**src/rtl/vending_machine_param.sv**
```systemverilog
// vending_machine_param
// Parametrised vending controller with per-item prices, a credit ceiling, an
// inactivity timeout and a counter-driven change dispenser. It returns one
// coin per cycle. All outputs are registered (Moore style).
//
// Optional feature macro: VM_QUARTER_EN
//   defined   -> the quarter input is credited as 25 cents
//   undefined -> every quarter pulse is rejected and it is ignored by the
//                simultaneous-coin rule
//
// Ports
//   clk, rst            rising-edge clock, asynchronous active-high reset
//   item_valid/item_sel item selection strobe and index
//   nickel/dime/quarter one-cycle coin pulses
//   cancel              abort the current transaction
//   vend, vend_item     one-cycle dispense pulse and the dispensed index
//   change_5C/10C       one change coin per asserted cycle
//   coin_reject         a coin was returned with no credit (the cycle after it)
//   busy                high in every state except IDLE
//   credit              current credit in cents
module vending_machine_param #(
  parameter int NUM_ITEMS      = 4,
  parameter int CREDIT_W       = 8,
  parameter logic [NUM_ITEMS*CREDIT_W-1:0] PRICES = {8'd35, 8'd25, 8'd20, 8'd15},
  parameter int MAX_CREDIT     = 100,
  parameter int TIMEOUT_CYCLES = 1000,
  localparam int IDX_W = (NUM_ITEMS > 1) ? $clog2(NUM_ITEMS) : 1
) (
  input  logic                clk,
  input  logic                rst,
  input  logic                item_valid,
  input  logic [IDX_W-1:0]    item_sel,
  input  logic                nickel,
  input  logic                dime,
  input  logic                quarter,
  input  logic                cancel,
  output logic                vend,
  output logic [IDX_W-1:0]    vend_item,
  output logic                change_5C,
  output logic                change_10C,
  output logic                coin_reject,
  output logic                busy,
  output logic [CREDIT_W-1:0] credit
);

  localparam int TMR_W = (TIMEOUT_CYCLES > 1) ? $clog2(TIMEOUT_CYCLES) : 1;
  localparam logic [TMR_W-1:0] TMR_LAST =
    TMR_W'((TIMEOUT_CYCLES > 0) ? TIMEOUT_CYCLES - 1 : 0);
  localparam bit TMR_EN = (TIMEOUT_CYCLES > 0);

  localparam logic [CREDIT_W:0] MAX_C = (CREDIT_W+1)'(MAX_CREDIT);
  localparam logic [CREDIT_W:0] C5    = (CREDIT_W+1)'(5);
  localparam logic [CREDIT_W:0] C10   = (CREDIT_W+1)'(10);
  localparam logic [CREDIT_W:0] C25   = (CREDIT_W+1)'(25);
  localparam logic [IDX_W:0]    N_ITEMS = (IDX_W+1)'(NUM_ITEMS);

  typedef enum logic [1:0] {IDLE, COLLECT, VEND, CHANGE} state_t;

  state_t              state;
  logic [IDX_W-1:0]    idx;
  logic [CREDIT_W-1:0] price;
  logic [CREDIT_W:0]   change;
  logic [TMR_W-1:0]    timer;

  logic [CREDIT_W-1:0] price_sel;
  logic                q_ok, q_bad;
  logic [1:0]          n_coins;
  logic [CREDIT_W:0]   coin_val;
  logic [CREDIT_W:0]   sum;
  logic                in_range, accept, reject, timeout;

`ifdef VM_QUARTER_EN
  assign q_ok  = quarter;
  assign q_bad = 1'b0;
`else
  assign q_ok  = 1'b0;
  assign q_bad = quarter;
`endif

  always_comb begin
    price_sel = '0;
    for (int i = 0; i < NUM_ITEMS; i++)
      if (item_sel == IDX_W'(i)) price_sel = PRICES[i*CREDIT_W +: CREDIT_W];

    in_range = {1'b0, item_sel} < N_ITEMS;
    n_coins  = {1'b0, nickel} + {1'b0, dime} + {1'b0, q_ok};

    coin_val = '0;
    if (nickel)    coin_val = C5;
    else if (dime) coin_val = C10;
    else if (q_ok) coin_val = C25;

    sum = {1'b0, credit} + coin_val;

    // Only a lone coin that keeps credit within the ceiling is taken, and
    // cancel always wins over a coin arriving on the same edge.
    accept  = (state == COLLECT) && !cancel && (n_coins == 2'd1) && (sum <= MAX_C);
    reject  = q_bad | ((n_coins != 2'd0) && !accept);
    timeout = TMR_EN && (state == COLLECT) && (timer == TMR_LAST);
  end

  always_ff @(posedge clk or posedge rst) begin
    if (rst) begin
      state       <= IDLE;
      idx         <= '0;
      price       <= '0;
      change      <= '0;
      timer       <= '0;
      credit      <= '0;
      vend        <= 1'b0;
      vend_item   <= '0;
      change_5C   <= 1'b0;
      change_10C  <= 1'b0;
      coin_reject <= 1'b0;
      busy        <= 1'b0;
    end else begin
      vend        <= 1'b0;
      change_5C   <= 1'b0;
      change_10C  <= 1'b0;
      coin_reject <= reject;

      case (state)
        IDLE: begin
          if (item_valid && in_range) begin
            idx    <= item_sel;
            price  <= price_sel;
            credit <= '0;
            timer  <= '0;
            busy   <= 1'b1;
            state  <= COLLECT;
          end
        end

        COLLECT: begin
          if (cancel || (timeout && !accept)) begin
            change <= {1'b0, credit};
            credit <= '0;
            if (credit == '0) begin
              busy  <= 1'b0;
              state <= IDLE;
            end else begin
              state <= CHANGE;
            end
          end else if (accept) begin
            timer <= '0;
            if (sum >= {1'b0, price}) begin
              // Settle the change amount on the way into VEND so the
              // dispenser can start on the very next edge.
              change    <= sum - {1'b0, price};
              credit    <= '0;
              vend      <= 1'b1;
              vend_item <= idx;
              state     <= VEND;
            end else begin
              credit <= sum[CREDIT_W-1:0];
            end
          end else if (TMR_EN) begin
            timer <= timer + 1'b1;
          end
        end

        // VEND and CHANGE share the dispenser: each edge pays out one coin,
        // and the state lingers for the cycle that coin is visible so busy
        // only drops after the last one.
        VEND, CHANGE: begin
          if (change >= C10) begin
            change_10C <= 1'b1;
            change     <= change - C10;
            state      <= CHANGE;
          end else if (change >= C5) begin
            change_5C <= 1'b1;
            change    <= change - C5;
            state     <= CHANGE;
          end else begin
            change <= '0;   // sub-nickel remainder is discarded
            busy   <= 1'b0;
            state  <= IDLE;
          end
        end

        default: state <= IDLE;
      endcase
    end
  end

endmodule

```
**config.mk**
```make
export PLATFORM = ihp-sg13g2
export DESIGN_NAME = vending_machine_param
export DESIGN_NICKNAME = d
export VERILOG_FILES = /design/src/rtl/vending_machine_param.sv
export SDC_FILE = /design/constraint.sdc
export NUM_CORES = 1
export LEC_CHECK = 0
export BUFFER_PORTS_ARGS = -buffer_cell sg13g2_buf_4
export CAP_MARGIN = 0
export CORE_UTILIZATION = 51
export CTS_CLUSTER_SIZE = 7
export DETAILED_ROUTE_END_ITERATION = 10
export PLACE_DENSITY = 0.8
export SYNTH_ARGS = -nofsm -noshare
export SYNTH_HDL_FRONTEND = slang
export SYNTH_SLANG_ARGS = --single-unit
```
**constraint.sdc**
```tcl
create_clock -name clk -period 1.97 [get_ports clk]
set_input_delay 0.0985 -clock clk [delete_from_list [all_inputs] [get_ports clk]]
set_output_delay 0.0985 -clock clk [all_outputs]
set_load 0.02 [all_outputs]
```
**ihp-sg13g2_excerpts/config.mk**
```make
# From ihp-sg13g2/config.mk (excerpt)
# A value set with ?= is a default, which the design's own settings replace.
export DONT_USE_CELLS += \
sg13g2_lgcp_1 \
sg13g2_sighold \
sg13g2_slgcp_1 \
sg13g2_dfrbp_2
export IO_PLACER_V ?= Metal2
export IO_PLACER_H ?= Metal3
export CORE_MARGIN ?= 17.5
export PLACE_DENSITY ?= 0.65
export MIN_ROUTING_LAYER    ?= Metal2
export MAX_ROUTING_LAYER    ?= Metal5
```
**ihp-sg13g2_excerpts/tech.lef**
```lef
# From ihp-sg13g2/lef/sg13g2_tech.lef (excerpt)
LAYER Metal2
  TYPE ROUTING ;
  DIRECTION VERTICAL ;
  PITCH 0.48 ;
  WIDTH 0.20 ;
END Metal2
LAYER Metal3
  TYPE ROUTING ;
  DIRECTION HORIZONTAL ;
  PITCH 0.42 ;
  WIDTH 0.20 ;
END Metal3
LAYER Metal4
  TYPE ROUTING ;
  DIRECTION VERTICAL ;
  PITCH 0.48 ;
  WIDTH 0.20 ;
END Metal4
LAYER Metal5
  TYPE ROUTING ;
  DIRECTION HORIZONTAL ;
  PITCH 0.42 ;
  WIDTH 0.20 ;
END Metal5
# From ihp-sg13g2/lef/sg13g2_stdcell.lef (excerpt)
SITE CoreSite
  CLASS CORE ;
  SIZE 0.48 BY 3.78 ;
END CoreSite
```
**ihp-sg13g2_excerpts/setRC.tcl**
```tcl
# From ihp-sg13g2/setRC.tcl (excerpt)
# Resistance in kohm and capacitance in pF, per um of wire. Final timing uses extracted values instead.
set_layer_rc -layer Metal2 -resistance 2.53519E-03 -capacitance 1.69121E-04
set_layer_rc -layer Metal3 -resistance 1.54329E-03 -capacitance 1.82832E-04
set_layer_rc -layer Metal4 -resistance 6.31424E-04 -capacitance 1.66454E-04
set_layer_rc -layer Metal5 -resistance 6.84051E-04 -capacitance 8.57431E-05
set_wire_rc -signal -resistance 2.07259E-03 -capacitance 1.73072E-04
set_wire_rc -clock -resistance 2.48603E-03 -capacitance 1.44812E-04
```
**ihp-sg13g2_excerpts/cells.lib**
```liberty
/* Parts of the Liberty data used for synthesis and timing (excerpt, values as in the source). It
   holds, for a selection of cell families, the type with the most total area after synthesis (run
   1). It also covers part of the worst setup path after layout (run 1). Delay tables are given for
   some arcs of that path, cut to the rows and columns near its slews and loads. Further tables are
   examples, with their first few index points only. Other cells, attributes and tables are omitted.
   */
/* ihp-sg13g2/lib/sg13g2_stdcell_typ_1p20V_25C.lib */
library (sg13g2_stdcell_typ_1p20V_25C) {
  delay_model : table_lookup;
  capacitive_load_unit (1,pf);
  leakage_power_unit : "1pW";
  time_unit : "1ns";
  voltage_unit : "1V";
  input_threshold_pct_fall : 50;
  input_threshold_pct_rise : 50;
  nom_temperature : 25;
  nom_voltage : 1.2;
  output_threshold_pct_fall : 50;
  output_threshold_pct_rise : 50;
  slew_lower_threshold_pct_fall : 20;
  slew_lower_threshold_pct_rise : 20;
  slew_upper_threshold_pct_fall : 80;
  slew_upper_threshold_pct_rise : 80;
  operating_conditions (sg13g2_stdcell_typ_1p20V_25C) {
    process : 1;
    temperature : 25;
    voltage : 1.2;
  }
  power_lut_template (POWER_7x7ds1) {
    variable_1 : input_transition_time;
    variable_2 : total_output_net_capacitance;
  }
  lu_table_template (TIMING_DELAY_7x7ds1) {
    variable_1 : input_net_transition;
    variable_2 : total_output_net_capacitance;
  }
  power_lut_template (passive_POWER_7x1ds1) {
    variable_1 : input_transition_time;
  }
  cell (sg13g2_and3_1) {
    area : 12.7008;
    pin (X) {
      direction : "output";
      function : "(A*B*C)";
      max_capacitance : 0.3;
      timing () {
        related_pin : "C";
        timing_sense : positive_unate;
        timing_type : combinational;
        cell_rise (TIMING_DELAY_7x7ds1) {
          index_1 ("0.174, 0.3294, 0.6408");
          index_2 ("0.001, 0.0234, 0.039");
          values ( \
            "0.152779, 0.230248, 0.274508", \
            "0.18448, 0.264937, 0.309197", \
            "0.230182, 0.31692, 0.361601" \
          );
        }
      }
    }
    pin (A) {
      direction : "input";
      capacitance : 0.00253572;
    }
    pin (B) {
      direction : "input";
      capacitance : 0.00251441;
    }
    pin (C) {
      direction : "input";
      capacitance : 0.00252248;
    }
  }
  cell (sg13g2_buf_8) {
    area : 23.5872;
    pin (X) {
      direction : "output";
      function : "A";
      max_capacitance : 2.4;
      timing () {
        related_pin : "A";
        timing_sense : positive_unate;
        timing_type : combinational;
        cell_fall (TIMING_DELAY_7x7ds1) {
          index_1 ("0.0186, 0.0966, 0.174");
          index_2 ("0.001, 0.1872, 0.312");
          values ( \
            "0.0630408, 0.128584, 0.164302", \
            "0.100198, 0.166951, 0.202729", \
            "0.124937, 0.193854, 0.229647" \
          );
        }
      }
    }
    pin (A) {
      direction : "input";
      capacitance : 0.00856578;
    }
  }
  cell (sg13g2_dfrbpq_1) {
    area : 48.9888;
    cell_leakage_power : 510.516;
    pin (Q) {
      direction : "output";
      function : "IQ";
      max_capacitance : 0.3;
      timing () {
        related_pin : "CLK";
        timing_sense : non_unate;
        timing_type : rising_edge;
        cell_fall (TIMING_DELAY_7x7ds1) {
          index_1 ("0.0186, 0.0966");
          index_2 ("0.0234, 0.039");
          values ( \
            "0.209118, 0.243731", \
            "0.246853, 0.281603" \
          );
        }
      }
    }
    pin (CLK) {
      direction : "input";
      capacitance : 0.00276968;
      internal_power () {
        rise_power (passive_POWER_7x1ds1) {
          index_1 ("0.0186, 0.0966");
          values ( \
            "0.0110468, 0.0106605" \
          );
        }
      }
    }
    pin (D) {
      direction : "input";
      capacitance : 0.00141962;
    }
    pin (RESET_B) {
      direction : "input";
      capacitance : 0.00508666;
    }
    ff (IQ,IQN) {
      clear : "RESET_B'";
      clocked_on : "CLK";
      next_state : "D";
    }
  }
  cell (sg13g2_mux2_1) {
    area : 18.144;
    cell_leakage_power : 246.339;
    pin (X) {
      direction : "output";
      function : "(!S*A0)+(S*A1)";
      max_capacitance : 0.3;
    }
    pin (A0) {
      direction : "input";
      capacitance : 0.00278055;
    }
    pin (A1) {
      direction : "input";
      capacitance : 0.00288461;
    }
    pin (S) {
      direction : "input";
      capacitance : 0.00505031;
    }
  }
  cell (sg13g2_nand4_1) {
    area : 10.8864;
    pin (Y) {
      direction : "output";
      function : "!(A*B*C*D)";
      max_capacitance : 0.3;
      timing () {
        related_pin : "D";
        timing_sense : negative_unate;
        timing_type : combinational;
        cell_fall (TIMING_DELAY_7x7ds1) {
          index_1 ("0.0186, 0.0966");
          index_2 ("0.001, 0.0234");
          values ( \
            "0.0829563, 0.26089", \
            "0.108794, 0.289985" \
          );
        }
      }
    }
    pin (A) {
      direction : "input";
      capacitance : 0.00287103;
    }
    pin (B) {
      direction : "input";
      capacitance : 0.00301034;
    }
    pin (C) {
      direction : "input";
      capacitance : 0.00302907;
    }
    pin (D) {
      direction : "input";
      capacitance : 0.00299934;
    }
  }
  cell (sg13g2_nor3_2) {
    area : 16.3296;
    pin (Y) {
      direction : "output";
      function : "!(A+B+C)";
      max_capacitance : 0.6;
      timing () {
        related_pin : "C";
        timing_sense : negative_unate;
        timing_type : combinational;
        cell_fall (TIMING_DELAY_7x7ds1) {
          index_1 ("0.0966, 0.174");
          index_2 ("0.001, 0.0468, 0.078");
          values ( \
            "0.0433905, 0.121461, 0.158881", \
            "0.0543906, 0.156197, 0.200116" \
          );
        }
      }
    }
    pin (A) {
      direction : "input";
      capacitance : 0.00575969;
    }
    pin (B) {
      direction : "input";
      capacitance : 0.0057518;
    }
    pin (C) {
      direction : "input";
      capacitance : 0.00557185;
    }
  }
  cell (sg13g2_o21ai_1) {
    area : 9.072;
    cell_leakage_power : 126.64;
    pin (Y) {
      direction : "output";
      function : "!((A1+A2)*B1)";
      max_capacitance : 0.3;
      timing () {
        related_pin : "A2";
        timing_sense : negative_unate;
        timing_type : combinational;
        cell_rise (TIMING_DELAY_7x7ds1) {
          index_1 ("0.0186, 0.0966");
          index_2 ("0.001, 0.0234");
          values ( \
            "0.0584838, 0.216364", \
            "0.0878974, 0.251992" \
          );
        }
      }
      internal_power () {
        related_pin : "B1";
        rise_power (POWER_7x7ds1) {
          index_1 ("0.0186, 0.0966");
          index_2 ("0.001, 0.0234");
          values ( \
            "0.00172614, 0.00224959", \
            "0.00156982, 0.00200902" \
          );
        }
      }
    }
    pin (A1) {
      direction : "input";
      capacitance : 0.00337155;
    }
    pin (A2) {
      direction : "input";
      capacitance : 0.0033406;
    }
    pin (B1) {
      direction : "input";
      capacitance : 0.00320963;
    }
  }
}
```
* After elaboration in Yosys (flattened, before gate mapping)
Cells that the tools add are included. Widths: inputs -> output; s select.
Word-level totals: output and inout bits 15, register bits after elaboration 46
Operators by class: mux-type cells 44, reduce and logical (&&, ||, !) cells 23, bitwise operators 2, add/subtract/negate cells 6, equality and inequality tests 16, magnitude comparators 4
Operators with widths (count):
- $mux 8 | 6
- $mux 9 | 5
- $mux 10 | 3
- $pmux 10 s2 | 1
- $pmux 9 s2 | 1
- $pmux 8 s2 | 1
- $mux 1 | 14
- $mux 2 | 7
- $mux 4 | 3
- $reduce_and 3->1 | 4
- $add 10x1->10 const B | 1
- $eq 10x10->1 const B | 1
- $add 8x9->9 | 1
- $ge 9x3->1 const B | 1
- $ge 9x4->1 const B | 1
- $ge 9x8->1 | 1
- $le 9x7->1 const B | 1
- $sub 9x3->9 const B | 1
- $sub 9x4->9 const B | 1
- $sub 9x8->9 | 1
- $eq 2x2->1 const B | 4
- $logic_not 8->1 | 1
- $ne 2x2->1 const B | 4
- $eq 2x1->1 const B | 3
- other kinds (18) | 28

* Logic depth before layout (Yosys ltp)
Gate-level depths: netlist (run 1).
word-level depth 10, gate-level depth with buffers 13, gate-level depth less buffers 10

* Worst setup path after synthesis (run 1)
OpenSTA, ideal clock, no wires.
path type register -> register, from register credit[0], to register change[1], data required time 1.848 ns, arrival 1.659 ns, library setup time 0.122 ns, stages on the path, launching flop included 12, path slack 0.189 ns, path through dfrbpq_1 buf_8 and2_1 mux2_1 xor2_1 a21o_1 nand3_1 a21oi_2 nor3_2 nor2_2 mux2_1 mux2_1
On the way: longest elaborated chain between the ends 8
RTL lines:
- from (decl) | line 43 | output logic [CREDIT_W-1:0] credit
- from (signal assigned) | line 155 | credit <= sum[CREDIT_W-1:0];
- $add 8x9->9 * | line 93 | sum = {1'b0, credit} + coin_val;
- $le 9x7->1 | line 97 | accept = (state == COLLECT) && !cancel && (n_coins == 2'd1) && (sum <= MAX_C);
- $logic_and 1x1->1 | line 97
- $logic_not 1->1 | line 135 | if (cancel || (timeout && !accept)) begin
- $logic_and 1x1->1 | line 135
- $logic_or 1x1->1 | line 135
- $ne 3x1->1 (no source line), or another cell as far along
- $reduce_and 3->1 (no source line) or $pmux 9 s2 (tied branches)
- to (signal assigned) | line 136 | change <= {1'b0, credit};
- to (signal assigned) | line 149 | change <= sum - {1'b0, price};
- to (signal assigned) | line 168 | change <= change - C10;
- to (decl) | line 62 | logic [CREDIT_W:0] change;
Mark *: on every way between the ends. The rest lies on a longest branch, timed or not. The select of a mux whose other input is x is not followed. A chain may end at the register's enable or synchronous reset.

* Worst setup path after layout (run 1)
from register credit[0], to register change[0]
On the way: longest elaborated chain between the ends 8
RTL lines (line):
- $add 8x9->9 | 93
- $le 9x7->1 | 97
- $logic_and 1x1->1 | 97
- $logic_not 1->1 | 135
- $logic_and 1x1->1 | 135
- $logic_or 1x1->1 | 135
- $ne 3x1->1 (no source line), or another cell as far along
- $reduce_and 3->1 (no source line) or $pmux 9 s2 (tied branches)
Parallel ways exist; a longest one is shown, timed or not. The select of a mux whose other input is x is not followed.

* Cells and area after synthesis (run 1), for the excerpt's cell types
Cells by type:
- dfrbpq_1 | count 42, area 2057.5 um2
- o21ai_1 | count 47, area 426.4 um2
- mux2_1 | count 14, area 254.0 um2
- buf_8 | count 2, area 47.2 um2
- nand4_1 | count 4, area 43.5 um2
- and3_1 | count 3, area 38.1 um2
- nor3_2 | count 2, area 32.7 um2
- other types (26) | count 229, area 2099.0 um2
- total | count 343, area 4998.4 um2

* Worst setup path after layout (run 1), arc by arc
With extracted wires. A load is pins plus wire; the timer also models wire resistance, so a delay can differ from the table's value at that load.
Launch: path type register -> register, clock arrival at the launching flip-flop 0.2320 ns
Arcs:
- dfrbpq_1 | timing arc CLK->Q, edge in and out rise->fall, input wire delay 0.0000 ns, input transition 0.0491 ns, load capacitance 0.0366 pF, cell delay 0.2530 ns, output arrival 0.4850 ns
- and2_1 | timing arc A->X, edge in and out fall->fall, input wire delay 0.0002 ns, input transition 0.1171 ns, load capacitance 0.0096 pF, cell delay 0.1176 ns, output arrival 0.6028 ns
- o21ai_1 | timing arc A2->Y, edge in and out fall->rise, input wire delay 0.0001 ns, input transition 0.0411 ns, load capacitance 0.0182 pF, cell delay 0.1893 ns, output arrival 0.7922 ns
- and3_1 | timing arc C->X, edge in and out rise->rise, input wire delay 0.0002 ns, input transition 0.2104 ns, load capacitance 0.0118 pF, cell delay 0.1977 ns, output arrival 0.9901 ns
- o21ai_1 | timing arc A2->Y, edge in and out rise->fall, input wire delay 0.0001 ns, input transition 0.0659 ns, load capacitance 0.0116 pF, cell delay 0.1013 ns, output arrival 1.0915 ns
- nand4_1 | timing arc A->Y, edge in and out fall->rise, input wire delay 0.0001 ns, input transition 0.0892 ns, load capacitance 0.0037 pF, cell delay 0.0598 ns, output arrival 1.1514 ns
- nand4_1 | timing arc D->Y, edge in and out rise->fall, input wire delay 0.0000 ns, input transition 0.0476 ns, load capacitance 0.0100 pF, cell delay 0.1648 ns, output arrival 1.3163 ns
- buf_1 | timing arc A->X, edge in and out fall->fall, input wire delay 0.0000 ns, input transition 0.1517 ns, load capacitance 0.0108 pF, cell delay 0.1248 ns, output arrival 1.4411 ns
- nor3_2 | timing arc A->Y, edge in and out fall->rise, input wire delay 0.0001 ns, input transition 0.0452 ns, load capacitance 0.0220 pF, cell delay 0.1726 ns, output arrival 1.6137 ns
- nor3_2 | timing arc C->Y, edge in and out rise->fall, input wire delay 0.0002 ns, input transition 0.1720 ns, load capacitance 0.0095 pF, cell delay 0.0728 ns, output arrival 1.6867 ns
- buf_8 | timing arc A->X, edge in and out fall->fall, input wire delay 0.0001 ns, input transition 0.0593 ns, load capacitance 0.0345 pF, cell delay 0.0940 ns, output arrival 1.7808 ns
- o21ai_1 | timing arc A1->Y, edge in and out fall->rise, input wire delay 0.0010 ns, input transition 0.0289 ns, load capacitance 0.0062 pF, cell delay 0.1068 ns, output arrival 1.8886 ns
- nand3_1 | timing arc C->Y, edge in and out rise->fall, input wire delay 0.0001 ns, input transition 0.1052 ns, load capacitance 0.0024 pF, cell delay 0.0935 ns, output arrival 1.9822 ns
End of the path: arrival 1.9822 ns, data required time 2.0783 ns, path slack 0.0960 ns

==> flow_summary.rst, run 1 <==
.. list-table::
   :header-rows: 1

   * - Metric
     - Value
   * - Cell area power density
     - 653 nW/um^2
   * - Post-detailed-route wirelength per cell
     - 22.4 um
   * - Clock tree from TritonCTS
     - built
   * - Avg Cell Area, Syn
     - 14.6 sq um
   * - Static Leak
     - 0.260 uW
   * - Synth-to-layout area growth
     - 12.5%
   * - Routability congestion estimate from global placement
     - around 0.47
   * - Critical Path End Type
     - flop
   * - Number of storage elements in the synthesis netlist
     - 42
   * - Iter 0 DRT Violations
     - 235
   * - Fraction of final layout cells with drive strength greater than 1
     - 0.118
   * - Tap cells
     - 0
   * - Largest net degree at the start of global routing
     - 9
   * - Global-route wire length before repair
     - 14700 um
   * - Pins over their fanout limit
     - 0
   * - Clock-pin transition on the worst setup and hold timing paths
     - 0.05 ns
   * - Post-Syn Instances
     - around 340
   * - Most used cell along the critical path
     - sg13g2_o21ai_1
   * - Sort of element at the start of the critical path
     - flop
   * - Headroom to the max-slew limit
     - 0.898
   * - Design Power
     - 3670 uW
   * - Die span in x
     - around 130 um
   * - Skew-Pair Late Insertion Delay
     - 0.24 ns
   * - Most common cell after layout, fill and taps aside
     - sg13g2_o21ai_1
   * - Overall die area
     - 18000 sq um
   * - Status
     - completed
   * - Clock skew after layout
     - 0.0138 ns
   * - Timing-limited maximum frequency
     - between 0.5 and 0.6 GHz
   * - Commonest non-fill, non-tap cells in the layout
     - 47 x sg13g2_o21ai_1, 41 x sg13g2_dfrbpq_1, 35 x sg13g2_nand2_1, 31 x sg13g2_buf_4, 29 x sg13g2_buf_1
   * - Total routed wirelength
     - 8930 um
   * - Sequential area share after synthesis
     - 0.412
   * - Placeable Area
     - 9300 sq um
   * - Distinct cells, synth
     - 33
   * - Cell count of the worst reg-to-reg path
     - 12
   * - Worst Max-Slew Pin Slew
     - 0.256 ns
   * - Slowest cell delay on critical path
     - between 0.2 and 0.3 ns
   * - Ant. Diodes
     - 0
   * - Critical path data arrival time
     - 1.98 ns
   * - # nets final
     - 404
   * - Number of remaining DRC errors
     - 0
   * - Pre-CTS WS
     - between 0.03 and 0.04 ns
   * - Hold violation total from the final report
     - 0
   * - Initial cell density of the core
     - 0.538
   * - H-tree depth
     - 3
   * - Type of the setup path with the least slack
     - reg -> reg
   * - Buffer levels on the longest clock path
     - 2
   * - Vertical extent of the die
     - between 100 and 150 um
   * - Worst Hold Class
     - in -> reg
   * - Number of fill cells in the layout
     - approximately 500
   * - Worst reg2reg path startpoint
     - credit[0]
   * - Drt via density
     - 6.43
   * - Estimated wirelength of the detail-placed design
     - about 7000 um
   * - Crit path max fanout
     - 8
   * - Synthesis Warnings
     - 1
   * - Cells along the critical path
     - and2_1, o21ai_1, and3_1, o21ai_1, nand4_1, nand4_1, buf_1, nor3_2, nor3_2, buf_8, o21ai_1, nand3_1
   * - Count of maximum capacitance violations
     - 0
   * - Setup violation total in the final timing report
     - 0
   * - Setup slack, reg-to-reg
     - roughly 0.096 ns
   * - Placement-stage cell area
     - 5350 sq um
   * - Router iterations before antenna repair
     - 4
   * - IR drop worst, VDD
     - 8.47 mV
   * - Total number of vias
     - between 2k and 3k
   * - Endpoint of the worst hold-timing path
     - price[2]
   * - Number of max-slew violations in the final report
     - 0
   * - Clk sinks
     - 42
   * - Hold Path Depth
     - 2
   * - GRT Util Overall
     - 0.0713
   * - Flip-flop cell with the highest count after synthesis
     - sg13g2_dfrbpq_1
   * - Critical-path top delay cell
     - sg13g2_dfrbpq_1
   * - Setup WS post-layout
     - 0.0960 ns
   * - Final Critical Period
     - around 1.9 ns
   * - Final instance area
     - between 5000 and 6000 sq um
   * - Sum of overflow across all layers after global routing
     - 0
   * - Antenna Nets Post-Route
     - 0
   * - Number of rows in the core area
     - 25
   * - Number of global-route vias before repair
     - about 2.5k
   * - Startpoint of the most critical setup path
     - credit[0]
   * - Port-buffer cells
     - 21
   * - Initial antenna violation count
     - 0
   * - Period utilization
     - 0.951
   * - Ports
     - 24
   * - TritonCTS buffer count
     - 9
   * - CTS Root Cell
     - sg13g2_buf_4
   * - Critical hold path startpoint
     - item_sel[1]
   * - Worst flop-to-flop path endpoint
     - change[0]
   * - Synthesized cell area
     - about 5000 sq um
   * - Required time of the worst setup path
     - ~2.1 ns
worst max-delay path by stage:
stage,cells past startpoint,slack [ns],endpoint
global placement,10,0.12,change[3]
finish,12,0.1,change[0]
global route,12,-0.04,change[5]
CTS,11,0.03,change[3]
floorplan,11,0.19,change[1]
detailed placement,11,0.04,change[3]
critical path: cells and delay by family, from the launching register on:
family                 cells  cell delay, ns
and+or+nand+nor            7            0.87
DFF                        1            0.25
buffers and inverters      2            0.21
AOI/OAI and AO/OA          3            0.40
Yosys cell counts (3+ instances only):
| master | n | area [sq um] |
|---|---|---|
| sg13g2_xnor2_1 | 12 | 174 |
| sg13g2_nor4_1 | 6 | 65.3 |
| sg13g2_inv_1 | 18 | 98.0 |
| sg13g2_nor2_2 | 3 | 32.7 |
| sg13g2_nand2_1 | 35 | 254 |
| sg13g2_nand2b_1 | 7 | 63.5 |
| sg13g2_a21o_1 | 13 | 165 |
| sg13g2_a21oi_1 | 22 | 200 |
| sg13g2_nor2b_1 | 13 | 118 |
| sg13g2_or2_1 | 4 | 36.3 |
| sg13g2_mux2_1 | 14 | 254 |
| sg13g2_buf_1 | 9 | 65.3 |
| sg13g2_nor3_1 | 11 | 99.8 |
| sg13g2_nor2_1 | 26 | 189 |
| sg13g2_dfrbpq_1 | 42 | 2060 |
| sg13g2_and2_1 | 10 | 90.7 |
| sg13g2_and3_1 | 3 | 38.1 |
| sg13g2_nand3_1 | 14 | 127 |
| sg13g2_or3_1 | 5 | 63.5 |
| sg13g2_a22oi_1 | 7 | 75.9 |
| sg13g2_nand4_1 | 4 | 43.5 |
| sg13g2_o21ai_1 | 47 | 426 |
layout make-up:
class,count,area [sq um],share of cell area
Tie cell,2,14.5,0.00258
Clock buffer,9,131,0.0232
Clock inverter,6,32.7,0.00581
Multi-Input combinational cell,267,2710,0.481
Timing Repair Buffer,55,581,0.103
Inverter,18,98.0,0.0174
Sequential cell,42,2060,0.366
power by group:
part / total (uW) / switching (uW) / internal, uW
clock: 387 / 209 / 177
combinational: 1570 / 868 / 701
sequential: 1710 / 191 / 1520
kinds of logic after synthesis:
family	Yosys count	share of synthesized area
simple gates	147	0.262
compound gates	92	0.182
flops	42	0.412
buf+inv	33	0.0515
xor+xnor	14	0.0407
mux	14	0.0508
other cells	1	0.00145
flip-flops by register name (all words and copies together) (netlist names):
signal	flops
timer	10
change	9
credit	6
price	6
idx	2
state	2
vend_item	2
busy	1
change_10C	1
change_5C	1
coin_reject	1
vend	1
timing repair:
action,in CTS,in global routing
resized for setup,0,9
hold buffers,0,0
setup endpoints to repair,0,18
setup buffers,0,7
metal layers:
layer	vias to the layer above	global-route usage	wire, um
Metal5	-	0	0
Metal4	0	0	389
Metal3	90	0.107	3860
Metal2	1150	0.188	4680
Metal1	1326	-	-
per-stage QoR:
| stage | TNS [ns] | std cells | util | hold WS [ns] |
|---|---|---|---|---|
| after global routing | -0.131 | 399 | 0.604 | 0.00736 |
| final | 0 | 399 | 0.604 | 0.0295 |
| after global placement | 0 | 377 | 0.575 | 0.263 |
| after CTS | 0 | 392 | 0.593 | 0.0216 |
| after detailed placement | 0 | 377 | 0.575 | 0.266 |
| after floorplan | 0 | 344 | - | 0.171 |
Power figures use the tool's default switching activity.
==> run 2, diff against run 1 <==
--- a/config.mk
+++ b/config.mk
@@ -8,8 +8,10 @@
 export BUFFER_PORTS_ARGS = -buffer_cell sg13g2_buf_4
 export CAP_MARGIN = 0
+export CELL_PAD_IN_SITES_DETAIL_PLACEMENT = 1
+export CELL_PAD_IN_SITES_GLOBAL_PLACEMENT = 1
 export CORE_UTILIZATION = 51
 export CTS_CLUSTER_SIZE = 7
 export DETAILED_ROUTE_END_ITERATION = 10
-export PLACE_DENSITY = 0.8
+export PLACE_DENSITY = 0.95
 export SYNTH_ARGS = -nofsm -noshare
 export SYNTH_HDL_FRONTEND = slang
==> constraint.sdc (replaced) <==
create_clock -name clk -period 2.35 [get_ports clk]
set_input_delay 0.47 -clock clk [delete_from_list [all_inputs] [get_ports clk]]
set_output_delay 0.47 -clock clk [all_outputs]
set_load 0.02 [all_outputs]
==> run 2 against run 1 <==
  * Setup slack gained 0.18 ns
  * Via count grew 0.70%
  * Clock-buffer cell count is the same
  * Global-route usage grew 1.5 points
  * Critical path depth is the same
  * Non-clock buffer count shrank 9
  * First-iteration DRC count grew 13%
  * Largest cell class unchanged
==> flow_summary.rst, run 2 (same netlist as run 1, synthesis figures left out) <==
.. list-table::
   :header-rows: 1

   * - Metric
     - Value
   * - Status
     - completed (unchanged)
   * - Largest register by flop count
     - timer (unchanged)
   * - Hold violation total from the final report
     - 0 (unchanged)
   * - Unrepaired setup endpoints after global routing
     - false
   * - Router iterations before antenna repair
     - 4 (unchanged)
   * - Drt via density
     - 6.63 (was 6.43)
   * - Largest regs
     - timer (10), change (9) (unchanged)
   * - Critical Path End Type
     - flop (unchanged)
   * - Overall die area
     - 18000 sq um (unchanged)
   * - Number of global-route vias before repair
     - 2661 (was 2491)
   * - Setup WS post-layout
     - 0.272 ns (was 0.0960 ns)
   * - Final Critical Period
     - 2.08 ns (was 1.87 ns)
   * - Number of remaining DRC errors
     - 0 (unchanged)
   * - Max reg flops
     - 10 (unchanged)
   * - Worst Max-Slew Pin Slew
     - 0.321 ns (was 0.256 ns)
   * - Fraction of final layout cells with drive strength greater than 1
     - 0.0974 (was 0.118)
   * - Largest net degree at the start of global routing
     - 9 (unchanged)
   * - Total routed wirelength
     - 10600 um (was 8930 um)
   * - Required time of the worst setup path
     - 2.47 ns (was 2.08 ns)
   * - Type of the setup path with the least slack
     - reg -> reg (unchanged)
   * - Setup violation total in the final timing report
     - 0 (unchanged)
   * - Placement-stage cell area
     - 5330 sq um (was 5350 sq um)
   * - Pre-CTS WS
     - 0.122 ns (was 0.0383 ns)
   * - Sort of element at the start of the critical path
     - flop (unchanged)
   * - Period utilization
     - 0.884 (was 0.951)
   * - Final hold slack
     - 0.295 ns (was 0.0295 ns)
   * - IR drop worst, VDD
     - 4.17 mV (was 8.47 mV)
   * - Count of maximum capacitance violations
     - 0 (unchanged)
   * - Startpoint of the most critical setup path
     - credit[1] (was credit[0])
   * - Sum of overflow across all layers after global routing
     - 0 (unchanged)
   * - Number of max-slew violations in the final report
     - 0 (unchanged)
   * - Global-route wire length before repair
     - 17600 um (was 14700 um)
   * - Clk sinks
     - 42 (unchanged)
   * - Commonest non-fill, non-tap cells in the layout
     - 47 x sg13g2_o21ai_1, 42 x sg13g2_dfrbpq_1, 35 x sg13g2_nand2_1, 30 x sg13g2_buf_4, 26 x sg13g2_nor2_1 (was 47 x sg13g2_o21ai_1, 41 x sg13g2_dfrbpq_1, 35 x sg13g2_nand2_1, 31 x sg13g2_buf_4, 29 x sg13g2_buf_1)
   * - Clock skew after layout
     - 0.00430 ns (was 0.0138 ns)
   * - Routability congestion estimate from global placement
     - 0.482 (was 0.471)
   * - Total of hold buffers inserted after clock tree synthesis
     - 0 (unchanged)
   * - Metal3 wirelength from detailed routing
     - 4310 um (was 3860 um)
   * - Headroom to the max-slew limit
     - 0.872 (was 0.898)
   * - Pins over their fanout limit
     - 0 (unchanged)
   * - Worst reg2reg path startpoint
     - credit[1] (was credit[0])
   * - Synth-to-layout area growth
     - 9.98% (was 12.5%)
   * - Worst Hold Class
     - reg -> reg (was in -> reg)
   * - Die span in x
     - 134 um (unchanged)
   * - Static Leak
     - 0.219 uW (was 0.260 uW)
   * - # nets final
     - 395 (was 404)
   * - Iter 0 DRT Violations
     - 265 (was 235)
   * - Final instance area
     - 5500 sq um (was 5620 sq um)
   * - Metal4 Routed Length
     - 301 um (was 389 um)
   * - Resized Gates After CTS
     - 0 (unchanged)
   * - GRT Util Overall
     - 0.0868 (was 0.0713)
   * - Placeable Area
     - 9300 sq um (unchanged)
   * - Buffer levels on the longest clock path
     - 2 (unchanged)
   * - Number of rows in the core area
     - 25 (unchanged)
   * - Setup TNS
     - 0 ns (unchanged)
   * - Timing-limited maximum frequency
     - 0.481 GHz (was 0.534 GHz)
   * - Clock-pin transition on the worst setup and hold timing paths
     - 0.04 ns (was 0.05 ns)
   * - Initial antenna violation count
     - 0 (unchanged)
   * - Post-detailed-route wirelength per cell
     - 27.1 um (was 22.4 um)
   * - CTS Root Cell
     - sg13g2_buf_4 (unchanged)
   * - Port-buffer cells
     - 21 (unchanged)
   * - Most common cell after layout, fill and taps aside
     - sg13g2_o21ai_1 (unchanged)
   * - Metal2 Routed Length
     - 5970 um (was 4680 um)
   * - Ant. Diodes
     - 0 (unchanged)
   * - Post-CTS Repair Setup Buffers
     - 0 (unchanged)
   * - TritonCTS buffer count
     - 9 (unchanged)
   * - Total number of vias
     - 2584 (was 2566)
   * - Initial cell density of the core
     - 0.538 (unchanged)
   * - Cell area power density
     - 558 nW/um^2 (was 653 nW/um^2)
   * - Tap cells
     - 0 (unchanged)
   * - Antenna Nets Post-Route
     - 0 (unchanged)
   * - H-tree depth
     - 3 (unchanged)
   * - Crit path max fanout
     - 8 (unchanged)
   * - Skew-Pair Late Insertion Delay
     - 0.23 ns (was 0.24 ns)
   * - Ports
     - 24 (unchanged)
   * - Critical path data arrival time
     - 2.20 ns (was 1.98 ns)
   * - Vertical extent of the die
     - 134 um (unchanged)
   * - Clock tree from TritonCTS
     - built (unchanged)
   * - Design Power
     - 3070 uW (was 3670 uW)
   * - Estimated wirelength of the detail-placed design
     - 7810 um (was 6940 um)
   * - Critical hold path startpoint
     - change[8] (was item_sel[1])
run 2: changes by cell type in the layout (fill, tap and decap cells not counted), sizes merged:
cell  previous run  this run
buf             64        55
run 2: worst paths after layout:
| kind | to | slack [ns] | depth (start not counted) |
|---|---|---|---|
| max | change[4] | 0.27 | 12 |
| min | change[8] | 0.29 | 1 |
| max reg2reg | change[4] | 0.27 | 12 |
| min reg2reg | change[8] | 0.29 | 1 |
| max in group asynchronous | timer[2] | 1.27 | 4 |
| min in group asynchronous | vend | 0.56 | 2 |
run 2: routing by layer:
layer   vias to the layer above  global-route usage  part of all wire
Metal1                     1312                   -                 -
Metal2                     1215               0.243              0.56
Metal3                       57               0.119              0.41
Metal4                        0                   0             0.028
Metal5                        -                   0                 0
run 2: report_power, final:
group	total, uW	switching, uW	internal [uW]
Sequential	1440	168	1280
Clock	322	174	148
Combinational	1300	763	537
Total	3070	1100	1960
run 2: critical path, stage by stage, from the launching register on:
cell	delay, ns
sg13g2_dfrbpq_1	0.27
sg13g2_buf_1	0.18
sg13g2_o21ai_1	0.09
sg13g2_a21o_1	0.13
sg13g2_a22oi_1	0.15
sg13g2_a21o_1	0.20
sg13g2_nand3_1	0.19
sg13g2_buf_1	0.17
sg13g2_nand3_1	0.09
sg13g2_nand3_1	0.11
sg13g2_xnor2_1	0.14
sg13g2_mux2_1	0.13
sg13g2_mux2_1	0.11
run 2: metrics by stage:
stage	cells	util
CTS	390	0.591
detailed placement	375	0.574
global placement	375	0.574
floorplan	344	-
finish	390	0.591
global route	390	0.591
run 2: layout make-up:
class / count / area (sq um)
clock inverters: 6 / 32.7
fillers: 664 / 3800
flip-flops and latches: 42 / 2060
multi-input cells: 267 / 2680
clock buffers: 9 / 131
repair buffers: 46 / 488
tie cells: 2 / 14.5
inverters: 18 / 98.0
==> run 3, diff against run 2 <==
- BUFFER_PORTS_ARGS: -buffer_cell sg13g2_buf_4 -> unset
- DONT_BUFFER_PORTS: unset -> 1
- PLACE_DENSITY: 0.95 -> 0.92
==> run 3 against run 2 <==
  * Power down 3.6%
  * Combinational power down 12%
  * Critical path depth decreased by 1
  * Flip-flop and latch count unchanged
  * Clock power grew 3%
  * Sequential power barely moved
  * Design area fell by 6.2%
==> flow_summary.rst, run 3 (same netlist as run 1, synthesis figures left out) <==
.. list-table::
   :header-rows: 1

   * - Metric
     - Value
   * - Required time of the worst setup path
     - 2.47 ns (about the same)
   * - Placement-stage cell area
     - 5000 sq um (was 5330 sq um)
   * - Largest regs
     - timer (10), change (9) (unchanged)
   * - Die span in x
     - 134 um (unchanged)
   * - Headroom to the max-slew limit
     - 0.856 (was 0.872)
   * - Clock tree from TritonCTS
     - built (unchanged)
   * - Largest net degree at the start of global routing
     - 15 (was 9)
   * - Critical path data arrival time
     - 2.21 ns (was 2.20 ns)
   * - Initial antenna violation count
     - 0 (unchanged)
   * - Fraction of final layout cells with drive strength greater than 1
     - 0.0495 (was 0.0974)
   * - Worst Hold Class
     - reg -> reg (unchanged)
   * - Post-detailed-route wirelength per cell
     - 26.7 um (was 27.1 um)
   * - Number of rows in the core area
     - 25 (unchanged)
   * - Final instance area
     - 5160 sq um (was 5500 sq um)
   * - Drt via density
     - 6.69 (was 6.63)
   * - Routability congestion estimate from global placement
     - 0.470 (was 0.482)
   * - Total routed wirelength
     - 9710 um (was 10600 um)
   * - Number of global-route vias before repair
     - 2477 (was 2661)
   * - Count of maximum capacitance violations
     - 0 (unchanged)
   * - CTS Root Cell
     - sg13g2_buf_4 (unchanged)
   * - Overall die area
     - 18000 sq um (unchanged)
   * - Port-buffer cells
     - 0 (was 21)
   * - Largest register by flop count
     - timer (unchanged)
   * - Setup slack, reg-to-reg
     - 0.26 ns (was 0.27 ns)
   * - Cells along the critical path
     - buf_2, o21ai_1, a21o_1, a22oi_1, a21o_1, nand3_1, a21oi_2, nor3_2, nor2_2, mux2_1, mux2_1 (was buf_1, o21ai_1, a21o_1, a22oi_1, a21o_1, nand3_1, buf_1, nand3_1, nand3_1, xnor2_1, mux2_1, mux2_1)
   * - Cell area power density
     - 573 nW/um^2 (was 558 nW/um^2)
   * - Skew-Pair Late Insertion Delay
     - 0.24 ns (was 0.23 ns)
   * - Estimated wirelength of the detail-placed design
     - 7490 um (was 7810 um)
   * - Clock skew after layout
     - 0.00886 ns (was 0.00430 ns)
   * - Slowest cell delay on critical path
     - 0.27 ns (about the same)
   * - Largest delay contributor family on the critical path
     - compound AO/OA/AOI/OAI gates (unchanged)
   * - Total number of vias
     - 2435 (was 2584)
   * - Design Power
     - 2950 uW (was 3070 uW)
   * - Number of fill cells in the layout
     - 680 (was 664)
   * - Timing-limited maximum frequency
     - 0.478 GHz (was 0.481 GHz)
   * - Critical-path top delay cell
     - sg13g2_dfrbpq_1 (unchanged)
   * - Most common cell after layout, fill and taps aside
     - sg13g2_o21ai_1 (unchanged)
   * - Crit path max fanout
     - 7 (was 8)
   * - Global-route wire length before repair
     - 15700 um (was 17600 um)
   * - Iter 0 DRT Violations
     - 162 (was 265)
   * - Clock-pin transition on the worst setup and hold timing paths
     - 0.05 ns (was 0.04 ns)
   * - Static Leak
     - 0.235 uW (was 0.219 uW)
   * - Total of hold buffers inserted after clock tree synthesis
     - 0 (unchanged)
   * - Final Critical Period
     - 2.09 ns (was 2.08 ns)
   * - Hold violation total from the final report
     - 0 (unchanged)
   * - Router iterations before antenna repair
     - 4 (unchanged)
   * - H-tree depth
     - 3 (unchanged)
   * - Sum of overflow across all layers after global routing
     - 0 (unchanged)
   * - GRT Util Overall
     - 0.0776 (was 0.0868)
   * - Ant. Diodes
     - 0 (unchanged)
   * - Pins over their fanout limit
     - 0 (unchanged)
   * - Unrepaired setup endpoints after global routing
     - false (unchanged)
   * - Synth-to-layout area growth
     - 3.19% (was 9.98%)
   * - Pre-CTS WS
     - 0.257 ns (was 0.122 ns)
   * - Number of max-slew violations in the final report
     - 0 (unchanged)
   * - Sort of element at the start of the critical path
     - flop (unchanged)
   * - Sum of buffers and inverters on the critical path
     - 1 (was 2)
   * - Setup violation total in the final timing report
     - 0 (unchanged)
   * - Setup TNS
     - 0 ns (unchanged)
   * - Number of remaining DRC errors
     - 0 (unchanged)
   * - Resized Gates After CTS
     - 0 (unchanged)
   * - Buffer levels on the longest clock path
     - 2 (unchanged)
   * - Vertical extent of the die
     - 134 um (unchanged)
   * - TritonCTS buffer count
     - 9 (unchanged)
   * - Period utilization
     - 0.890 (was 0.884)
   * - Placeable Area
     - 9300 sq um (unchanged)
   * - Tap cells
     - 0 (unchanged)
   * - Critical Path End Type
     - flop (unchanged)
   * - # nets final
     - 369 (was 395)
   * - Commonest non-fill, non-tap cells in the layout
     - 47 x sg13g2_o21ai_1, 42 x sg13g2_dfrbpq_1, 35 x sg13g2_nand2_1, 26 x sg13g2_nor2_1, 24 x sg13g2_inv_1 (was 47 x sg13g2_o21ai_1, 42 x sg13g2_dfrbpq_1, 35 x sg13g2_nand2_1, 30 x sg13g2_buf_4, 26 x sg13g2_nor2_1)
   * - Setup WS post-layout
     - 0.258 ns (was 0.272 ns)
   * - Status
     - completed (unchanged)
   * - Worst Max-Slew Pin Slew
     - 0.362 ns (was 0.321 ns)
   * - Type of the setup path with the least slack
     - reg -> reg (unchanged)
   * - Post-CTS Repair Setup Buffers
     - 0 (unchanged)
   * - Antenna Nets Post-Route
     - 0 (unchanged)
   * - IR drop worst, VDD
     - 6.13 mV (was 4.17 mV)
   * - Max reg flops
     - 10 (unchanged)
   * - Ports
     - 24 (unchanged)
   * - Initial cell density of the core
     - 0.538 (unchanged)
   * - Clk sinks
     - 42 (unchanged)
[run 3: changes by cell type in the layout (fill, tap and decap cells not counted), sizes merged]
cell,previous run,this run
buf,55,29
[run 3: layout make-up]
type                    count  area (sq um)  area share
clock buffers               9           131      0.0253
tie cells                   2          14.5     0.00281
inverters                  18          98.0      0.0190
flip-flops and latches     42          2060       0.399
clock inverters             6          32.7     0.00633
repair buffers             20           149      0.0288
multi-input cells         267          2680       0.519
[run 3: routing by layer]
layer	vias to the layer above	share of wire	wire (um)	global-route usage
Metal1	1258	-	-	-
Metal2	1131	0.57	5500	0.210
Metal3	46	0.40	3910	0.111
Metal4	0	0.031	300	0.00184
Metal5	-	0	0	0
[run 3: power by group]
| group | internal [uW] | total, uW | switching (uW) |
|---|---|---|---|
| logic | 476 | 1150 | 677 |
| clock network | 149 | 331 | 182 |
| registers | 1280 | 1470 | 194 |
| total | 1900 | 2950 | 1050 |
[run 3: per-stage QoR]
stage	utilization	std cells	hold WS, ns
2_1_floorplan	-	344	0.265
3_3_place_gp	0.537	349	0.276
3_5_place_dp	0.537	349	0.280
4_1_cts	0.555	364	0.294
5_1_grt	0.555	364	0.285
6_report	0.555	364	0.296
[run 3: final timing paths]
path / cells after the start / startpoint / end
hold / removal: 1 / change[8] / change[8]
setup / recovery: 11 / credit[1] / change[4]
hold reg to reg: 1 / change[8] / change[8]
setup reg to reg: 11 / credit[1] / change[4]
max in group asynchronous: 3 / rst / change[1]
min in group asynchronous: 1 / rst / price[3]
